<file path="config.mk">
export PLATFORM = asap7
export DESIGN_NAME = variable_node_extrinsic_unit
export DESIGN_NICKNAME = d
export VERILOG_FILES = /design/src/rtl/ldpc_float_pkg.sv /design/src/rtl/fp32_sub.sv /design/src/rtl/variable_node_extrinsic_unit.sv
export SDC_FILE = /design/constraint.sdc
export NUM_CORES = 1
export LEC_CHECK = 0
export ABC_AREA = 1
export BUFFER_PORTS_ARGS = -buffer_cell BUFx3_ASAP7_75t_R
export CORE_UTILIZATION = 30
export CORNER = WC
export CTS_CLUSTER_SIZE = 20
export DETAILED_ROUTE_END_ITERATION = 8
export PLACE_DENSITY = 0.58
export SETUP_SLACK_MARGIN = 20.0
export SLEW_MARGIN = 5
export SYNTH_ARGS = -nofsm -noshare
export SYNTH_HDL_FRONTEND = slang
export SYNTH_SLANG_ARGS = --single-unit
</file>
<file path="constraint.sdc">
# times in ps, capacitances in fF
create_clock -name clk -period 2460 [get_ports clk]
set_input_delay 369 -clock clk [delete_from_list [all_inputs] [get_ports clk]]
set_output_delay 369 -clock clk [all_outputs]
set_load 10 [all_outputs]
</file>
<file path="src/rtl/ldpc_float_pkg.sv">
// Shared float32 constants, FSM states and helpers for the LDPC decoder.
// Used by the column sum calculator and the variable node extrinsic unit.
package ldpc_float_pkg;

  localparam int EXP_W   = 8;
  localparam int MAN_W   = 23;
  localparam int BIAS    = 127;
  localparam int GUARD_W = 3;

  localparam logic [31:0] FP_ZERO    = 32'h0000_0000;
  localparam logic [31:0] FP_MAX_POS = 32'h7F7F_FFFF;
  localparam logic [31:0] FP_MAX_NEG = 32'hFF7F_FFFF;

  typedef enum logic [2:0] {
    S_IDLE,
    S_SUB1,
    S_SUB2,
    S_SUB3,
    S_DONE
  } state_t;

  function automatic logic [4:0] lzc28(input logic [27:0] v);
    lzc28 = 5'd28;
    for (int i = 0; i < 28; i++) begin
      if (v[i]) lzc28 = 5'(27 - i);
    end
  endfunction

endpackage

</file>
<file path="src/rtl/fp32_sub.sv">
// Combinational float32 subtract y = a - b: flush-to-zero, truncation,
// saturation to the largest finite value instead of producing Inf.
module fp32_sub
  import ldpc_float_pkg::*;
(
  input  logic [31:0] a,
  input  logic [31:0] b,
  output logic [31:0] y
);

  localparam int MW = MAN_W + 1 + GUARD_W;

  logic [31:0]      w_bn;
  logic [30:0]      w_mag_a;
  logic [30:0]      w_mag_b;
  logic             w_swap;
  logic [31:0]      w_l;
  logic [31:0]      w_s;
  logic [EXP_W-1:0] w_el;
  logic [EXP_W-1:0] w_es;
  logic [MW-1:0]    w_ml;
  logic [MW-1:0]    w_ms;
  logic [MW:0]      w_m;
  logic [4:0]       w_lz;
  logic [MW:0]      w_norm;
  logic [9:0]       w_e;
  logic [MAN_W-1:0] w_frac;

  always_comb begin
    w_bn    = {~b[31], b[30:0]};
    w_mag_a = (a[30:23] == '0) ? '0 : a[30:0];
    w_mag_b = (b[30:23] == '0) ? '0 : b[30:0];
    w_swap  = w_mag_b > w_mag_a;
    w_l     = w_swap ? {w_bn[31], w_mag_b} : {a[31], w_mag_a};
    w_s     = w_swap ? {a[31], w_mag_a} : {w_bn[31], w_mag_b};
    w_el    = w_l[MAN_W +: EXP_W];
    w_es    = w_s[MAN_W +: EXP_W];
    w_ml    = {(w_el != '0), w_l[MAN_W-1:0], {GUARD_W{1'b0}}};
    w_ms    = {(w_es != '0), w_s[MAN_W-1:0], {GUARD_W{1'b0}}};
    // no sticky bit: anything past the guard bits is simply lost
    w_ms    = w_ms >> (w_el - w_es);
    if (w_l[31] == w_s[31]) w_m = {1'b0, w_ml} + {1'b0, w_ms};
    else                    w_m = {1'b0, w_ml} - {1'b0, w_ms};
    w_lz    = lzc28(w_m);
    w_norm  = w_m << w_lz;
    w_frac  = MAN_W'(w_norm >> (GUARD_W + 1));
    w_e     = {2'b00, w_el} + 10'd1 - {5'd0, w_lz};
    if (w_m == '0)
      y = FP_ZERO;
    else if (w_e[9] || w_e == '0)
      y = FP_ZERO;
    else if (w_e > 10'(2 * BIAS))
      y = w_l[31] ? FP_MAX_NEG : FP_MAX_POS;
    else
      y = {w_l[31], w_e[EXP_W-1:0], w_frac};
  end

endmodule

</file>
<file path="src/rtl/variable_node_extrinsic_unit.sv">
// Extrinsic messages qi = T - ri for one column, computed serially over
// one shared subtractor, plus the hard decision bit (sign of T).
module variable_node_extrinsic_unit
  import ldpc_float_pkg::*;
(
  input  logic        clk,
  input  logic        clr,
  input  logic        start,
  input  logic [31:0] total,
  input  logic [31:0] r1,
  input  logic [31:0] r2,
  input  logic [31:0] r3,
  output logic [31:0] q1,
  output logic [31:0] q2,
  output logic [31:0] q3,
  output logic        hard_bit,
  output logic        busy,
  output logic        done
);

  state_t      r_state;
  state_t      w_next;
  logic [31:0] r_t;
  logic [31:0] r_r1;
  logic [31:0] r_r2;
  logic [31:0] r_r3;
  logic [31:0] r_q1;
  logic [31:0] r_q2;
  logic [31:0] r_q3;
  logic        r_hb;
  logic [31:0] w_b;
  logic [31:0] w_y;

  fp32_sub u_sub (
    .a (r_t),
    .b (w_b),
    .y (w_y)
  );

  always_ff @(posedge clk) begin
    if (clr) r_state <= S_IDLE;
    else     r_state <= w_next;
  end

  always_comb begin
    w_next = r_state;
    w_b    = r_r1;
    unique case (r_state)
      S_IDLE: if (start) w_next = S_SUB1;
      S_SUB1: w_next = S_SUB2;
      S_SUB2: begin
        w_b    = r_r2;
        w_next = S_SUB3;
      end
      S_SUB3: begin
        w_b    = r_r3;
        w_next = S_DONE;
      end
      S_DONE: w_next = S_IDLE;
      default: w_next = S_IDLE;
    endcase
  end

  always_ff @(posedge clk) begin
    if (clr) begin
      r_t  <= '0;
      r_r1 <= '0;
      r_r2 <= '0;
      r_r3 <= '0;
      r_q1 <= '0;
      r_q2 <= '0;
      r_q3 <= '0;
      r_hb <= 1'b0;
    end else begin
      if (r_state == S_IDLE && start) begin
        r_t  <= total;
        r_r1 <= r1;
        r_r2 <= r2;
        r_r3 <= r3;
      end
      if (r_state == S_SUB1) r_q1 <= w_y;
      if (r_state == S_SUB2) r_q2 <= w_y;
      if (r_state == S_SUB3) begin
        r_q3 <= w_y;
        r_hb <= r_t[31];
      end
    end
  end

  assign q1       = r_q1;
  assign q2       = r_q2;
  assign q3       = r_q3;
  assign hard_bit = r_hb;
  assign busy     = (r_state != S_IDLE);
  assign done     = (r_state == S_DONE);

endmodule

</file>
Word level (Yosys, flattened, before mapping). Cells that the tools add are included.

Register bits: 228. Word-level logic and storage cells: 75.

Shifts and indexed selects: 2. $lt $le $gt $ge: 2. Reductions and logical operators: 10. Bitwise logic cells: 1. Multiplexer cells: 40. Eq/ne operators: 6. Add/sub/neg operators: 5.

Operators by type and width (count): 32-bit 2-to-1 mux (6); 5-bit 2-to-1 mux (16); 32-bit case mux with 2 select lines (1); 31-bit 2-to-1 mux (2); 4-bit 2-to-1 mux (8); 31-bit greater-than comparator (1); 27-bit by 27-bit adder with 28-bit output (1); 28-bit logical NOT (1); 28-bit 2-to-1 mux (1); 28-bit by 5-bit left shift with 27-bit output (1); 27-bit by 27-bit subtractor with 28-bit output (1); 27-bit by 8-bit right shift with 27-bit output (1); 8-bit logical NOT (2); 8-bit nonzero test (2); 3-bit 2-to-1 mux (5); 3-bit case mux with 4 select lines (1); 10-bit by 8-bit greater-than comparator with 1-bit output (second input constant) (1); 10-bit logical NOT (1); 10-bit by 5-bit subtractor with 10-bit output (1); 8-bit by 1-bit adder with 9-bit output (second input constant) (1); 8-bit subtractor (1); 3-bit by 2-bit equality test with 1-bit output (second input constant) (2); 3-bit by 1-bit equality test with 1-bit output (second input constant) (1); 3-bit equality test (second input constant) (1); 7 further kinds (7).

Depth between registers and ports, before layout. Gate-level depths: netlist of run 1.

Depth in word-level cells: 43. Gate-level depth with buffers: 68. Depth with buffers taken out: 63.

Modules after synthesis. Synthesis of run 1 repeated with hierarchy kept, for this count alone.

Cell total of the unflattened synthesis: 3265. Area, all modules: 366.162 µm².

By module, submodules not included: variable_node_extrinsic_unit (area an instance 185.735 µm², instances 1, cells each 1394); fp32_sub (area an instance 180.428 µm², instances 1, cells each 1871).

Worst setup path after synthesis of run 1. No wires, ideal clock.

Kind: reg2reg. From: register r_state[0]. To: register r_q1[19] (netlist: q1[19]). Stages on the path, launching flop included: 67. Setup time: 29.9 ps. Clock period less this slack: 2189.7 ps. Data required time: 2430.1 ps. Arrival time: 2159.7 ps. Path slack: 270.3 ps. Path through: DFFHQNx1 -> INVx2 -> AND3x1 -> BUFx6f -> NAND2x1 -> NAND2x2 -> NOR2x1 -> NAND2x2 -> BUFx6f -> OAI21x1 -> XOR2x2 -> NOR2x1 -> NAND2x1 -> NOR2x2 -> NAND2x2 -> AOI21x1 -> OAI21x1 -> BUFx6f -> [... 31 more ...] -> AOI21x1 -> OAI21x1 -> AOI21x1 -> NOR2x1 -> INVx2 -> FAx1 -> INVx1 -> OAI21x1 -> AOI21x1 -> XNOR2x2 -> NOR2x1 -> NAND2x1 -> NOR2x1 -> NAND2x1 -> OAI21x1 -> BUFx6f -> OAI21x1 -> AOI21x1.

Word-level cells in the longest chain between the ends: 43. Elaborated cells on any way between the ends: 56. Those cells by class: add/sub: 5; order compare: 2; eq/ne: 4; shift: 2; mux: 36; bitwise: 1; reduce/logical: 6.

Ends and longest elaborated chain: from (decl) (RTL line variable_node_extrinsic_unit.sv:21) `state_t r_state;`; from (signal assigned) (RTL line variable_node_extrinsic_unit.sv:42) `else r_state <= w_next;`; 3-bit by 2-bit equality test with 1-bit output (RTL line variable_node_extrinsic_unit.sv:48) `unique case (r_state)`; 32-bit case mux with 2 select lines (RTL line variable_node_extrinsic_unit.sv:48); 8-bit logical NOT (RTL line fp32_sub.sv:32) `w_mag_b = (b[30:23] == '0) ? '0 : b[30:0];`; 31-bit 2-to-1 mux (RTL line fp32_sub.sv:32); 31-bit greater-than comparator (RTL line fp32_sub.sv:33) `w_swap = w_mag_b > w_mag_a;`; 32-bit 2-to-1 mux, on equally long branches (RTL line fp32_sub.sv:34, fp32_sub.sv:35); 8-bit subtractor or 8-bit nonzero test (tied branches) (RTL line fp32_sub.sv:41, fp32_sub.sv:39); 27-bit by 8-bit right shift with 27-bit output (RTL line fp32_sub.sv:41) `w_ms = w_ms >> (w_el - w_es);`; [... 2 more ...]; 3-bit 2-to-1 mux (4 in series) (RTL line ldpc_float_pkg.sv:25) `if (v[i]) lzc28 = 5'(27 - i);`; 4-bit 2-to-1 mux (8 in series) (RTL line ldpc_float_pkg.sv:25); 5-bit 2-to-1 mux (16 in series) (RTL line ldpc_float_pkg.sv:25); 10-bit by 5-bit subtractor with 10-bit output (RTL line fp32_sub.sv:47) `w_e = {2'b00, w_el} + 10'd1 - {5'd0, w_lz};`; 10-bit by 8-bit greater-than comparator with 1-bit output or 10-bit logical NOT (tied branches) (RTL line fp32_sub.sv:52, fp32_sub.sv:50); 32-bit 2-to-1 mux or 1-bit logical OR (tied branches) (RTL line fp32_sub.sv:52, fp32_sub.sv:50); 32-bit 2-to-1 mux (RTL line fp32_sub.sv:50) `else if (w_e[9] || w_e == '0)`; 32-bit 2-to-1 mux (RTL line fp32_sub.sv:48) `if (w_m == '0)`; to (signal assigned) (RTL line variable_node_extrinsic_unit.sv:81) `if (r_state == S_SUB1) r_q1 <= w_y;`; to (decl) (RTL line variable_node_extrinsic_unit.sv:27) `logic [31:0] r_q1;`.

Several ways; a longest one is shown, not always the timed one. A chain may end at the register's enable or synchronous reset.

Worst setup path after layout of run 1.
From: register r_state[1]. To: register r_q1[8] (netlist: q1[8]).

Same word-level chain as after synthesis.

==> impl_metrics.tcl, run 1 <==
set metrics [dict create \
    run_status "complete, no violations" \
    crit_slowest_cell "DFFHQNx1" \
    r2r-end "q1[8]" \
    cts-root-buf "BUFx8" \
    dpl.hpwl_mm 6.34 \
    synth_area_per_cell_um2 0.108 \
    synth.distinct_cells 38 \
    syn_area_um2 324 \
    reg2regPathDepth 63 \
    relSlewSlack 0.194 \
    syn_to_final_growth_pct 6.52 \
    mappedNetlistNets 3122 \
    slew_violations 0 \
    dp_worst_setup_slack_ps 4.31 \
    num_vias 24100 \
    ctsHoldBuffers 0 \
    hold_class "register to register" \
    grt_usage 0.0747 \
    drt-pass1-iter-count 4 \
    path_common_cell "OAI21x1" \
    setup.worst_path.end_class "register" \
    synth_cells 2990 \
    fillerInstances 5293 \
    skew_ps 14.7 \
    setup_viol 0 \
    synth_area_leader_cell "DFFHQNx1" \
    grt_overflow 0 \
    nets 3186 \
    die_h_um 34.9 \
    yosysTopAreaCellShare 0.205 \
    grt_pass1_vias 21200 \
    stdcell_count 3360 \
    ant_nets 0 \
    clock-sinks 228 \
    io_pins 230 \
    avgRoutedWirePerCell_um 2.33 \
    fmax_mhz 428 \
    path_clk_slew_ps 22 \
    tns_ps 0 \
    cts_max_level 1 \
    diodes 0 \
    synth_compound_area_frac 0.369 \
    gp_congestion 0.570 \
    synth.area.top_cells "DFFHQNx1 (20%), AOI21x1 (12%), OAI21x1 (11%), NAND2x1 (8.9%), NOR2x1 (7.7%)" \
    regToRegSetupSlack_ps 126 \
    required_ps 2551 \
    rows 121 \
    synth-xor-area-share 0.0252 \
    synth_ff_type "DFFHQNx1" \
    initial_core_util 0.302 \
    maxCapViolCount 0 \
    ys_warn_count 1 \
    fin_hold_ws_ps 81.2 \
    async_flop_share 0 \
    synth-simple-area-share 0.270 \
    clock_latency_ps 127 \
    final.period_utilization 0.949 \
    drive_gt1_frac 0.257 \
    rr_startpoint "r_state[1]" \
    hold_start "hard_bit" \
    via_per_inst 7.18 \
    grt_first_pass_wirelength_mm 11.8 \
    setup_ws_ps 126 \
    seq_area_frac_synth 0.205 \
    die_area_um2 1220 \
    post-route-min-period_ps 2334 \
    synth_comb_area_leader "compound AO/OA/AOI/OAI gates" \
    holdPathEnd "hard_bit" \
    synth_seq_cells 228 \
    port-buffer-count 229 \
    drtIter0Drc 518 \
    die_w_um 34.9 \
    worst_pin_slew_ps 258 \
    wirelength_mm 7.83 \
    grt_max_degree 87 \
    startpoint_type "register" \
    drcViolationCount 0 \
    cts_tree "done" \
    hold_violations 0 \
    cp.arrival_ps 2425 \
    rsz0062_at_grt "false" \
    dp.cells 3296 \
    core_um2 1070 \
    worstSetupPathType "register to register" \
    synthAdderAreaFrac 0.00184 \
    numCtsBuffers 15 \
    path_max_fanout 28 \
    whs_path_depth 1 \
    cpPeakStageDelay_ps 89 \
    cts_buffer_depth 3 \
]
[placed cells by master (no fill, tap or decap), drive strengths merged, types with 6 or more instances in the layout]
master,synthesis,routed
OAI22,10,10
AO221,14,14
INV,430,433
XOR2,49,49
OA211,134,134
OAI21,300,300
OA22,6,6
NOR3,28,28
NOR2,294,295
OA21,40,40
OR3,13,13
AOI211,7,7
OR2,6,6
NAND3,53,53
AOI21,341,341
NAND2,351,351
AND3,35,35
AO21,216,216
DFFHQN,228,228
AND2,125,125
BUF,293,356
[critical path, delay by kind of cell (launching register included)]
kind,cells,cell delay (ps)
AOI/OAI and AO/OA,29,916
and+or+nand+nor,20,659
buffers and inverters,13,549
DFF,1,89
xor gates and xnor gates,1,56
[cells in the mapped netlist, drive strengths merged, types with 6 or more instances]
cell    instances
NOR3           28
OA21           40
AOI21         341
OA22            6
DFFHQN        228
AND3           35
AND2          125
INV           430
AOI211          7
OR2             6
OAI22          10
OR3            13
AO221          14
OA211         134
BUF           293
NOR2          294
OAI21         300
NAND2         351
NAND3          53
XOR2           49
AO21          216
[cells by family (layout without fill, tap and decap cells)]
| group | Yosys count | count (layout) |
|---|---|---|
| xor gates and xnor gates | 51 | 51 |
| DFF | 228 | 228 |
| adders and majority gates | 4 | 4 |
| and+or+nand+nor | 912 | 913 |
| buffers and inverters | 723 | 789 |
| AOI/OAI and AO/OA | 1072 | 1072 |
[flip-flops by register name, summed over array words and instances, names as in the netlist]
| register | count |
|---|---|
| r_r2 | 32 |
| hard_bit | 1 |
| r_r3 | 32 |
| r_r1 | 32 |
| r_state | 3 |
| q3 | 32 |
| q1 | 32 |
| r_t | 32 |
| q2 | 32 |
[metrics by stage]
| step | utilization | cell area, µm² |
|---|---|---|
| CTS | 0.318 | 342 |
| floorplan | - | 324 |
| global placement | 0.314 | 336 |
| finish | 0.322 | 346 |
| global route | 0.322 | 346 |
| detailed placement | 0.314 | 336 |
[per-layer routing]
metal	GRT usage	up-vias	wire length, µm
M7	0	-	0
M6	0	0	0
M5	0.00863	0	125
M4	0.0135	118	471
M3	0.152	909	3860
M2	0.188	13300	3370
M1	-	9781	-
[what timing repair did]
item / 4_1_cts / 5_1_grt
resized for setup: 3 / 26
setup buffers: 2 / 40
cloned: 0 / 2
setup endpoints to repair: 81 / 93
pin swaps: 1 / 20
[final cells by class]
type / instances / area [µm²] / area share
multi-input cells: 2040 / 217 / 0.627
clock buffers: 17 / 4.52 / 0.0131
clock inverters: 3 / 0.321 / 0.000928
flip-flops and latches: 228 / 66.5 / 0.192
well taps: 303 / 8.84 / 0.0256
repair buffers: 339 / 29.6 / 0.0857
inverters: 430 / 19.2 / 0.0557
[how the worst max path moves through the flow]
stage / startpoint / to / slack [ps] / cells past startpoint
final: r_state[1] / q1[8] / 126 / 63
after global routing: r_state[1] / q1[13] / 15 / 64
after CTS: r_state[1] / q1[13] / 24 / 63
after detailed placement: r_state[0] / q1[13] / 4 / 62
after global placement: r_state[0] / q1[14] / 14 / 61
after floorplan: r_state[0] / q1[19] / 270 / 66
Power of run 1 is left out: the tool's default activity adds up to more than one toggle a clock period on the data nets, which glitch-free logic cannot reach.
==> run 2, diff against run 1 <==
--- a/config.mk
+++ b/config.mk
@@ -11,7 +11,7 @@
 export CORNER = WC
 export CTS_CLUSTER_SIZE = 20
 export DETAILED_ROUTE_END_ITERATION = 8
-export PLACE_DENSITY = 0.58
+export GPL_TIMING_DRIVEN = 0
 export SETUP_SLACK_MARGIN = 20.0
 export SLEW_MARGIN = 5
 export SYNTH_ARGS = -nofsm -noshare
==> run 2 against run 1 <==
Compared with the run above: core utilization grew 1.5 points; via count up 4.7%; first-iteration DRC count shrank 40%; largest cell class unchanged; sequential share of layout area shrank 0.87 points; routed wire length grew 8.0%; critical endpoint is now q2[29]; final area increased by 4.7%; setup slack got worse by 0.72 ps; die area did not move; maximum frequency hardly changed; clock skew grew 0.87 ps; cell count up 6.4%; non-clock buffer count increased by 216.
==> impl_metrics.tcl, run 2 (synthesis gave the netlist of run 1 again) <==
set metrics [dict create \
    run_status "complete, no violations" \
    grt_usage 0.0822 \
    cts_max_level 1 \
    drt-pass1-iter-count 4 \
    maxCapViolCount 0 \
    grt_first_pass_wirelength_mm 12.8 \
    syn_to_final_growth_pct 11.6 \
    hold_violations 0 \
    io_pins 230 \
    drcViolationCount 0 \
    nets 3401 \
    fin_area_um2 362 \
    cts_tree "done" \
    via_per_inst 7.06 \
    crit_start "r_state[2]" \
    fmax_mhz 428 \
    slew_violations 0 \
    cts-root-buf "BUFx8" \
    regToRegSetupSlack_ps 125 \
    rsz0062_at_grt "false" \
    core_um2 1070 \
    die_area_um2 1220 \
    worstSetupPathType "register to register" \
    cp.arrival_ps 2427 \
    drtIter0Drc 313 \
    clock-sinks 228 \
    crit_path_end "q2[29]" \
    whs_path_depth 1 \
    diodes 0 \
    dpl.hpwl_mm 7.28 \
    setup_viol 0 \
    post-route-min-period_ps 2335 \
    skew_ps 15.6 \
    r2r-end "q2[29]" \
    ant_nets 0 \
    grt_overflow 0 \
    fin_util 0.337 \
    setup.worst_path.end_class "register" \
    numCtsBuffers 15 \
    num_vias 25200 \
    rr_startpoint "r_state[2]" \
    clock_latency_ps 126 \
    die_h_um 34.9 \
    die_w_um 34.9 \
    cts_buffer_depth 3 \
    path_clk_slew_ps 23 \
    port-buffer-count 228 \
    initial_core_util 0.302 \
    wirelength_mm 8.45 \
    rows 121 \
    relSlewSlack 0.516 \
    grt_max_degree 21 \
    avgRoutedWirePerCell_um 2.36 \
    startpoint_type "register" \
    grt_pass1_vias 22400 \
    drive_gt1_frac 0.302 \
    hold_class "register to register" \
    worst_pin_slew_ps 155 \
    layout_common_cells "INVx1 (418), AOI21x1 (341), NAND2x1 (330), OAI21x1 (300), BUFx2 (292)" \
    reg2regPathDepth 64 \
    cpPeakStageDelay_ps 106 \
    placed_cell_area_um2 353 \
    mostFrequentLayoutCell "INVx1" \
    gp_congestion 0.582 \
    final.period_utilization 0.949 \
    required_ps 2552 \
    path_common_cell "AOI21x1" \
    crit_slowest_cell "DFFHQNx1" \
    path_max_fanout 10 \
]
run 2: cell types whose count changed in the layout (fill, tap and decap cells not counted), sizes merged:
cell | previous run | this run
BUF | 356 | 575
INV | 433 | 431
NOR2 | 295 | 294
run 2: how the worst min path moves through the flow:
stage / start / endpoint
final: hard_bit / hard_bit
after global routing: hard_bit / hard_bit
after CTS: hard_bit / hard_bit
after detailed placement: hard_bit / hard_bit
after global placement: hard_bit / hard_bit
after floorplan: hard_bit / hard_bit
run 2: metrics by stage:
step	std cells	setup WS, ps	TNS, ps	hold WS, ps
after floorplan	2990	270	0	75.6
after global placement	3521	-31.2	-2037	78.3
after detailed placement	3521	-41.0	-2875	79.5
after CTS	3547	20.9	0	79.6
after global routing	3576	14.5	0	82.9
final	3576	125	0	78.8
run 2: final cells by class:
| cell class | count | area (µm²) |
|---|---|---|
| fillers | 5356 | 711 |
| inverters | 430 | 19.0 |
| clock buffers | 20 | 5.28 |
| flip-flops and latches | 228 | 66.5 |
| multi-input cells | 2039 | 216 |
| plain buffers | 293 | 23.1 |
| clock inverters | 1 | 0.146 |
| repair buffers | 262 | 22.7 |
| well taps | 303 | 8.84 |
run 2: per-layer routing:
metal | GRT usage | routed length [µm]
M2 | 0.200 | 3530
M3 | 0.173 | 4240
M4 | 0.0138 | 549
M5 | 0.00928 | 133
M6 | 0 | 0
M7 | 0 | 0
run 2: worst max-delay path: cells and delay by family, from the launching register on:
| kind | cells | cell delay, ps |
|---|---|---|
| compound gates | 27 | 819 |
| xor+xnor | 2 | 127 |
| fa+ha+maj | 1 | 32 |
| buf+inv | 15 | 588 |
| flops | 1 | 106 |
| simple gates | 19 | 602 |
run 2: timing repair:
item | 4_1_cts | 5_1_grt
setup endpoints to repair | 90 | 96
cloned | 0 | 1
pin swaps | 2 | 13
gates resized for setup | 4 | 12
hold buffers | 0 | 0
setup buffers | 5 | 28
Power of run 2 is left out for the same reason.
